--- src/rtl/fb_write_scheduler.sv ---
// Serialises rasterizer pixels and a full-screen clear into read-modify-write
// operations on the packed 4bpp frame buffer's GPU port.
module fb_write_scheduler #(
  parameter int H_RES        = 320,
  parameter int V_RES        = 240,
  parameter int READ_LATENCY = 2
) (
  input  logic       gpu_clk,
  input  logic       reset_n,
  input  logic       px_valid,
  output logic       px_ready,
  input  logic [9:0] px_x,
  input  logic [9:0] px_y,
  input  logic [3:0] px_color,
  input  logic       clear_start,
  input  logic [3:0] clear_color,
  output logic       clear_busy,
  output logic       clear_done,
  output logic       gpu_access,
  output logic [9:0] gpu_x,
  output logic [9:0] gpu_y,
  output logic [3:0] gpu_data,
  output logic       gpu_we,
  output logic       idle
);

  localparam int LAT_W = (READ_LATENCY > 1) ? $clog2(READ_LATENCY) : 1;
  localparam logic [LAT_W-1:0] LAT_LAST = LAT_W'(READ_LATENCY - 1);
  localparam logic [9:0] X_LIM  = 10'(H_RES);
  localparam logic [9:0] Y_LIM  = 10'(V_RES);
  localparam logic [9:0] X_LAST = 10'(H_RES - 1);
  localparam logic [9:0] Y_LAST = 10'(V_RES - 1);

  typedef enum logic [1:0] {
    S_IDLE   = 2'd0,
    S_ACCESS = 2'd1,
    S_WRITE  = 2'd2
  } state_t;

  state_t           state_q;
  logic [LAT_W-1:0] lat_q;
  logic             op_clr_q;
  logic             clear_busy_q;
  logic             clear_done_q;
  logic [3:0]       clear_color_q;
  logic [9:0]       cx_q;
  logic [9:0]       cy_q;
  logic             gpu_access_q;
  logic             gpu_we_q;
  logic [9:0]       gpu_x_q;
  logic [9:0]       gpu_y_q;
  logic [3:0]       gpu_data_q;

  // Clear requests block the rasterizer in the very cycle they arrive.
  assign px_ready   = (state_q == S_IDLE) && !clear_busy_q && !clear_start;
  assign idle       = (state_q == S_IDLE) && !clear_busy_q;
  assign clear_busy = clear_busy_q;
  assign clear_done = clear_done_q;
  assign gpu_access = gpu_access_q;
  assign gpu_we     = gpu_we_q;
  assign gpu_x      = gpu_x_q;
  assign gpu_y      = gpu_y_q;
  assign gpu_data   = gpu_data_q;

  always_ff @(posedge gpu_clk or negedge reset_n) begin
    if (!reset_n) begin
      state_q       <= S_IDLE;
      lat_q         <= '0;
      op_clr_q      <= 1'b0;
      clear_busy_q  <= 1'b0;
      clear_done_q  <= 1'b0;
      clear_color_q <= 4'd0;
      cx_q          <= 10'd0;
      cy_q          <= 10'd0;
      gpu_access_q  <= 1'b0;
      gpu_we_q      <= 1'b0;
      gpu_x_q       <= 10'd0;
      gpu_y_q       <= 10'd0;
      gpu_data_q    <= 4'd0;
    end else begin
      clear_done_q <= 1'b0;

      if (clear_start && !clear_busy_q) begin
        clear_busy_q  <= 1'b1;
        clear_color_q <= clear_color;
        cx_q          <= 10'd0;
        cy_q          <= 10'd0;
      end

      case (state_q)
        S_IDLE: begin
          if (clear_busy_q) begin
            op_clr_q     <= 1'b1;
            gpu_x_q      <= cx_q;
            gpu_y_q      <= cy_q;
            gpu_data_q   <= clear_color_q;
            gpu_access_q <= 1'b1;
            lat_q        <= '0;
            state_q      <= S_ACCESS;
          end else if (px_valid && px_ready) begin
            op_clr_q   <= 1'b0;
            gpu_x_q    <= px_x;
            gpu_y_q    <= px_y;
            gpu_data_q <= px_color;
            // Off-screen pixels are consumed without touching the buffer.
            if ((px_x < X_LIM) && (px_y < Y_LIM)) begin
              gpu_access_q <= 1'b1;
              lat_q        <= '0;
              state_q      <= S_ACCESS;
            end
          end
        end
        S_ACCESS: begin
          if (lat_q == LAT_LAST) begin
            gpu_we_q <= 1'b1;
            state_q  <= S_WRITE;
          end else begin
            lat_q <= lat_q + 1'b1;
          end
        end
        S_WRITE: begin
          gpu_we_q     <= 1'b0;
          gpu_access_q <= 1'b0;
          state_q      <= S_IDLE;
          if (op_clr_q) begin
            if (cx_q == X_LAST) begin
              cx_q <= 10'd0;
              if (cy_q == Y_LAST) begin
                cy_q         <= 10'd0;
                clear_busy_q <= 1'b0;
                clear_done_q <= 1'b1;
              end else begin
                cy_q <= cy_q + 10'd1;
              end
            end else begin
              cx_q <= cx_q + 10'd1;
            end
          end
        end
        default: begin
          gpu_we_q     <= 1'b0;
          gpu_access_q <= 1'b0;
          state_q      <= S_IDLE;
        end
      endcase
    end
  end

endmodule
--- config.mk ---
export PLATFORM = asap7
export DESIGN_NAME = fb_write_scheduler
export DESIGN_NICKNAME = d
export VERILOG_FILES = /design/src/rtl/fb_write_scheduler.sv
export SDC_FILE = /design/constraint.sdc
export NUM_CORES = 1
export LEC_CHECK = 0
export ABC_AREA = 0
export BUFFER_PORTS_ARGS = -buffer_cell BUFx2_ASAP7_75t_R
export CAP_MARGIN = 0
export CORE_MARGIN = 1.2
export CORE_UTILIZATION = 45
export CORNER = BC
export DETAILED_ROUTE_END_ITERATION = 6
export HOLD_SLACK_MARGIN = 12.0
export PLACE_DENSITY = 0.69
export SKIP_CTS_REPAIR_TIMING = 1
export SYNTH_ARGS = -nofsm -noshare
export SYNTH_HDL_FRONTEND = slang
export SYNTH_SLANG_ARGS = --single-unit
export TNS_END_PERCENT = 30
--- constraint.sdc ---
# times in ps, capacitances in fF
create_clock -name gpu_clk -period 303 [get_ports gpu_clk]
set_input_delay 75.75 -clock gpu_clk [delete_from_list [all_inputs] [get_ports gpu_clk]]
set_output_delay 75.75 -clock gpu_clk [all_outputs]
set_load 1 [all_outputs]
==> run_results.csv, run 1 <==
group,metric,value,unit
placement,dp_slack,61.9,ps
global_route,grt_overflow_total,0,
cells_and_area,drive_above_1_share,31.8,%
critical_path,path_buf_inv,2,
critical_path,crit_family,"flip-flops",
clock_network,cts_max_level,2,
timing,finalWorstSetupSlack,49.8,ps
route,wl_per_cell,1.82,um
global_route,grt_pass1_vias,2976,
critical_path,crit_slowest_cell,"DFFASRHQNx1",
timing,fmaxAchievable,3.95,GHz
timing,slew_violations,0,
cells_and_area,final_cell_mix,"BUFx2, DFFASRHQNx1, TIEHIx1",
critical_path,critical_path.max_stage_delay,48,ps
pwr,power_switching,0.000101,W
placement,routabilityCongestion,0.569,
clock_network,clock_sinks,56,
clock_network,ctsRootBufferMaster,"BUFx2",
cells_and_area,design_area,52.8,um^2
cells_and_area,antennaDiodeCount,0,
die,rows,36,
route,num_vias,3182,
logic_synthesis,netlist.area_leader.share,47.2,%
die,pin_count,62,
job,maxCapViolCount,0,
pwr,combPwrFrac,7.1,%
timing,maxSlewHeadroom,43.4,%
logic_synthesis,yosys_warnings,1,
route,drc,0,
logic_synthesis,yosysSeqAreaShare,47.2,%
critical_path,cp_cell_sequence,"BUFx3, AND3x1, AND2x2, BUFx2",
placement,place_area,52.2,um^2
logic_synthesis,syn_area,45.0,um^2
route,dr.pass1.iters,3,
die,die_w,12.4,um
pwr,p_per_area,6530,nW/um^2
timing,fin_crit_sh,83.6,%
placement,portBuffers,61,
critical_path,critPathMaxFanout,16,
critical_path,critPathKind,"reg -> out",
pwr,power,0.000345,W
timing,setup_violations,0,
clock_network,clkLatencyLatePin,44,ps
logic_synthesis,synthDistinctLibCells,30,
logic_synthesis,ys_ff_latch,56,
critical_path,worstPathRequired,227,ps
die,coreArea,96.6,um^2
hold_path,hold_path.class,"reg -> reg",
logic_synthesis,syn_avg_cell_area,0.140,um^2
clock_network,clk_pin_slew_worst_paths,35,ps
route,drt_iter0_drc,58,
timing,tightest_slew,181,ps
cells_and_area,finalCoreUtilization,54.7,%
logic_synthesis,synthTopCellsByArea,"DFFASRHQNx1, OA211x2, NAND2x1",
pwr,switching_share,29.4,%
cells_and_area,final_common_cell,"BUFx2",
clock_network,cts_tree,"built",
placement,dp_hpwl,676,um
global_route,grt_pass1_wl,1.46,mm
route,routed_wl,902,um
pwr,leakage,30.0,nW
timing,fin_skew,5.16,ps
critical_path,end_kind,"output pin",
die,dieArea,154,um^2
global_route,grt.total_usage,7.32,%
critical_path,worst_setup_path_start_kind,"register",
outcome,status,"completed",
timing,rsz0062_at_grt,"no",
die,die_h,12.4,um
global_route,grt_max_degree,57,
logic_synthesis,syn_inst,322,
route,viasPerCell,6.42,
pwr,vdd_drop_max,2.07,mV
clock_network,cts_buffers,5,
critical_path,reg2reg_slack,52,ps
route,final_antenna_net_count,0,
critical_path,cp.arrival,178,ps
pwr,p_int,0.000244,W
timing,fin_crit,253,ps
clock_network,clockBufferDepth,2,
die,start_util,46.5,%
cells_and_area,final_net_count,455,
pwr,clockPowerShare,37.8,%
timing,finalSetupTns,0,ps
timing,finalHoldViolCount,0,
pwr,seq_power_share,55.1,%
cells_and_area,area_growth,17.5,%
logic_synthesis,yosys.area.top_type,"DFFASRHQNx1",
[cell usage after synthesis]
| master | count |
|---|---|
| DFFASRHQNx1 | 56 |
| INVx1 | 45 |
| NAND2x1 | 32 |
| AO21x1 | 29 |
| OA211x2 | 25 |
| BUFx2 | 22 |
| OA21x2 | 21 |
| AOI21x1 | 16 |
| OAI21x1 | 13 |
| OR3x1 | 13 |
| NOR2x1 | 10 |
| AND2x2 | 5 |
| AND3x1 | 4 |
| AND4x1 | 4 |
| OR2x2 | 4 |
| OR4x1 | 3 |
| BUFx3 | 2 |
| BUFx6f | 2 |
| NOR3x1 | 2 |
| OR3x4 | 2 |
| OR4x2 | 2 |
| OR5x1 | 2 |
| AO32x1 | 1 |
| AOI22x1 | 1 |
| BUFx4f | 1 |
| NAND3x1 | 1 |
| OAI22x1 | 1 |
| OR3x2 | 1 |
| TIEHIx1 | 1 |
| XNOR2x2 | 1 |
[metrics by stage]
stage          std cells  hold WS (ps)
2_1_floorplan        377          38.0
3_3_place_gp         488          39.1
3_5_place_dp         488          39.7
4_1_cts              496          40.4
5_1_grt              496          39.7
6_report             496          40.3
[power groups by stage]
stage	logic (W)	clock network (W)	registers, W
6_report	0.0000246	0.000130	0.000190
5_1_grt	0.0000265	0.000140	0.000190
4_1_cts	0.0000246	0.000133	0.000190
3_5_place_dp	0.0000245	0	0.000196
3_3_place_gp	0.0000245	0	0.000196
2_1_floorplan	0.00000802	0	0.000196
[cell type report]
class                      instances  area (um^2)
fill                             553         43.7
sequential                        56         21.2
multi-input combinational        193         19.5
timing repair buffer              66         4.88
tie                               56         2.45
tap                               72         2.10
inverter                          45         1.97
clock buffer                       8        0.685
[path summary, 6_finish.rpt]
| kind | start | to | cells past startpoint |
|---|---|---|---|
| worst max register to register | cx_q[1] | cy_q[7] | 5 |
| min in group asynchronous | reset_n | clear_color_q[2] | 1 |
| worst min-delay path | gpu_data[3] | gpu_data[3] | 1 |
| max in group asynchronous | reset_n | gpu_x[1] | 1 |
| worst max-delay path | clear_busy | px_ready | 4 |
| worst min register to register | gpu_data[3] | gpu_data[3] | 1 |
[logic make-up after synthesis]
family,synth area share [%]
buf+inv,9.24
flops,47.2
simple gates,17.7
other cells,0.0973
xor+xnor,0.357
compound gates,25.3
[flip-flops by register name, indices dropped and copies added (netlist names), 2 cells and up]
name / flops
gpu_data: 4
cy_q: 10
state_q: 2
cx_q: 10
gpu_x: 10
gpu_y: 10
clear_color_q: 4
[routing by layer]
layer / wire (um) / GRT usage, %
M4: 96 / 2.44
M6: 0 / 0
M7: 0 / 0
M2: 367 / 18.1
M5: 25 / 1.89
M3: 412 / 13.7
Power figures use the tool's default switching activity.
==> run 2: changes to the inputs <==
--- a/config.mk
+++ b/config.mk
@@ -5,7 +5,7 @@
 export SDC_FILE = /design/constraint.sdc
 export NUM_CORES = 1
 export LEC_CHECK = 0
-export ABC_AREA = 0
+export ABC_AREA = 1
 export BUFFER_PORTS_ARGS = -buffer_cell BUFx2_ASAP7_75t_R
 export CAP_MARGIN = 0
 export CORE_MARGIN = 1.2
@@ -13,7 +13,7 @@
 export CORNER = BC
 export DETAILED_ROUTE_END_ITERATION = 6
 export HOLD_SLACK_MARGIN = 12.0
-export PLACE_DENSITY = 0.69
+export PLACE_DENSITY = 0.68
 export SKIP_CTS_REPAIR_TIMING = 1
 export SYNTH_ARGS = -nofsm -noshare
 export SYNTH_HDL_FRONTEND = slang
==> constraint.sdc (replaced) <==
# times in ps, capacitances in fF
create_clock -name gpu_clk -period 240 [get_ports gpu_clk]
set_input_delay 60 -clock gpu_clk [delete_from_list [all_inputs] [get_ports gpu_clk]]
set_output_delay 60 -clock gpu_clk [all_outputs]
set_load 1 [all_outputs]
==> run_results.csv, run 2 <==
group,metric,value,unit
cells_and_area,antennaDiodeCount,0,
critical_path,worst_setup_path_start_kind,"register",
die,coreArea,103,um^2
logic_synthesis,syn_inst,364,
cells_and_area,regArea,21.2,um^2
die,pin_count,62,
logic_synthesis,synthTopCellsByArea,"DFFASRHQNx1, NOR2x1, AO21x1",
route,wl_per_cell,1.61,um
die,dieArea,163,um^2
cells_and_area,final_cell_mix,"NOR2x1, BUFx2, INVx1",
die,rows,37,
logic_synthesis,yosysMostFrequentCell,"NOR2x1",
critical_path,end_kind,"output pin",
logic_synthesis,synth_common_cells,"NOR2x1, INVx1, DFFASRHQNx1",
cells_and_area,n_fill_cell,610,
timing,tightest_slew,68.4,ps
logic_synthesis,yosys_warnings,1,
global_route,grt_overflow_total,0,
route,num_vias,3274,
die,die_w,12.8,um
timing,finalHoldViolCount,0,
clock_network,cts_buffers,5,
route,routed_wl,897,um
timing,fin_skew,4.14,ps
cells_and_area,final_common_cell,"NOR2x1",
critical_path,critPathKind,"reg -> out",
logic_synthesis,ys_ff_latch,56,
timing,maxSlewHeadroom,78.6,%
placement,routabilityCongestion,0.567,
placement,portBuffers,61,
cells_and_area,final_net_count,514,
critical_path,critPathMaxFanout,33,
hold_path,hold_path.class,"in -> async",
global_route,grt.total_usage,6.85,%
critical_path,cp.arrival,173,ps
timing,holdWs,16.8,ps
pwr,vdd_drop_max,6.68,mV
job,maxCapViolCount,0,
route,m2_length,370,um
clock_network,clock_sinks,56,
logic_synthesis,syn_avg_cell_area,0.133,um^2
route,final_antenna_net_count,0,
pwr,leakage,26.2,nW
timing,fmaxAchievable,4.29,GHz
timing,setup_violations,0,
route,dr.pass1.iters,4,
global_route,grt_pass1_wl,1.45,mm
logic_synthesis,netlist.area_leader.share,43.8,%
placement,dp_hpwl,727,um
logic_synthesis,syn_area,48.4,um^2
clock_network,clkLatencyLatePin,44,ps
die,die_h,12.8,um
logic_synthesis,async_flop_share,100,%
clock_network,ctsRootBufferMaster,"BUFx2",
global_route,grt_pass1_vias,3028,
cells_and_area,area_growth,19.0,%
route,drt_iter0_drc,59,
timing,slew_violations,0,
route,viasPerCell,5.89,
cells_and_area,multi_input_area,23.3,um^2
clock_network,clockBufferDepth,2,
timing,finalSetupTns,0,ps
logic_synthesis,yosysSeqAreaShare,43.8,%
logic_synthesis,synthDistinctLibCells,34,
timing,fin_crit_sh,97.2,%
timing,fin_crit,233,ps
clock_network,clk_pin_slew_worst_paths,36,ps
route,drc,0,
outcome,status,"completed",
route,wl_m3,411,um
clock_network,cts_tree,"built",
logic_synthesis,ys.flop_type,"DFFASRHQNx1",
cells_and_area,drive_above_1_share,24.3,%
route,wl_m4,58,um
critical_path,worstPathRequired,180,ps
timing,rsz0062_at_grt,"no",
die,start_util,47.0,%
global_route,grt_max_degree,39,
logic_synthesis,yosys.area.top_type,"DFFASRHQNx1",
pwr,p_per_area,19700,nW/um^2
clock_network,cts_max_level,2,
==> run 2: cell type report <==
cell class	count	share of cell area (%)
Clock buffer	5	0.632
Tie cell	56	4.25
Timing Repair Buffer	69	9.23
Clock inverter	2	0.253
Multi-Input combinational cell	234	40.5
Tap cell	74	3.74
Inverter	60	4.63
Sequential cell	56	36.8
==> run 2: logic make-up after synthesis <==
logic type	count (synthesis)	synth area share (%)
AND/OR/NAND/NOR	140	28.1
AO/OA/AOI/OAI	89	18.4
buffers and inverters	73	7.91
flip-flops	56	43.8
XOR/XNOR	5	1.66
other	1	0.0903
==> run 2: layer usage <==
layer	part of all wire, %	vias to the layer above	global-route usage [%]
M2	41	1751	16.3
M6	0	0	0
M4	6.5	57	1.69
M3	46	157	12.9
M7	0	-	0
M1	-	1309	-
M5	6.4	0	2.89
==> run 2: worst paths after layout <==
| check | startpoint | end | slack (ps) | cells after the start |
|---|---|---|---|---|
| max in group asynchronous | reset_n | state_q[0] | 159 | 2 |
| setup reg to reg | state_q[1] | cy_q[5] | 33 | 8 |
| hold / removal | reset_n | cy_q[7] | 17 | 1 |
| min in group gpu_clk | clear_color[3] | clear_color_q[3] | 25 | 2 |
| hold reg to reg | cy_q[1] | cy_q[1] | 45 | 1 |
| setup / recovery | clear_busy | clear_busy | 7 | 3 |
==> run 2: report_power, final <==
part           internal, W  leakage, nW  switching [W]
logic             0.000227         19.7       0.000281
clock network    0.0000338        0.315       0.000108
registers         0.000418         6.18      0.0000678
total             0.000679         26.2       0.000457
==> run 2: worst max-delay path: stages (launching register included) <==
cell	delay [ps]
DFFASRHQNx1	53
INVx1	18
BUFx6f	25
BUFx2	22
==> run 2: stage by stage <==
| step | setup slack, ps | instances | area [um^2] | utilization (%) | power, W |
|---|---|---|---|---|---|
| detailed placement | 38.5 | 549 | 57.2 | 55.5 | 0.00101 |
| floorplan | 50.8 | 419 | 50.9 | - | 0.000898 |
| CTS | 5.89 | 556 | 57.7 | 56.0 | 0.00115 |
| global route | 0.251 | 556 | 57.7 | 56.0 | 0.00118 |
| finish | 6.74 | 556 | 57.7 | 56.0 | 0.00114 |
| global placement | 41.8 | 549 | 57.2 | 55.5 | 0.00100 |
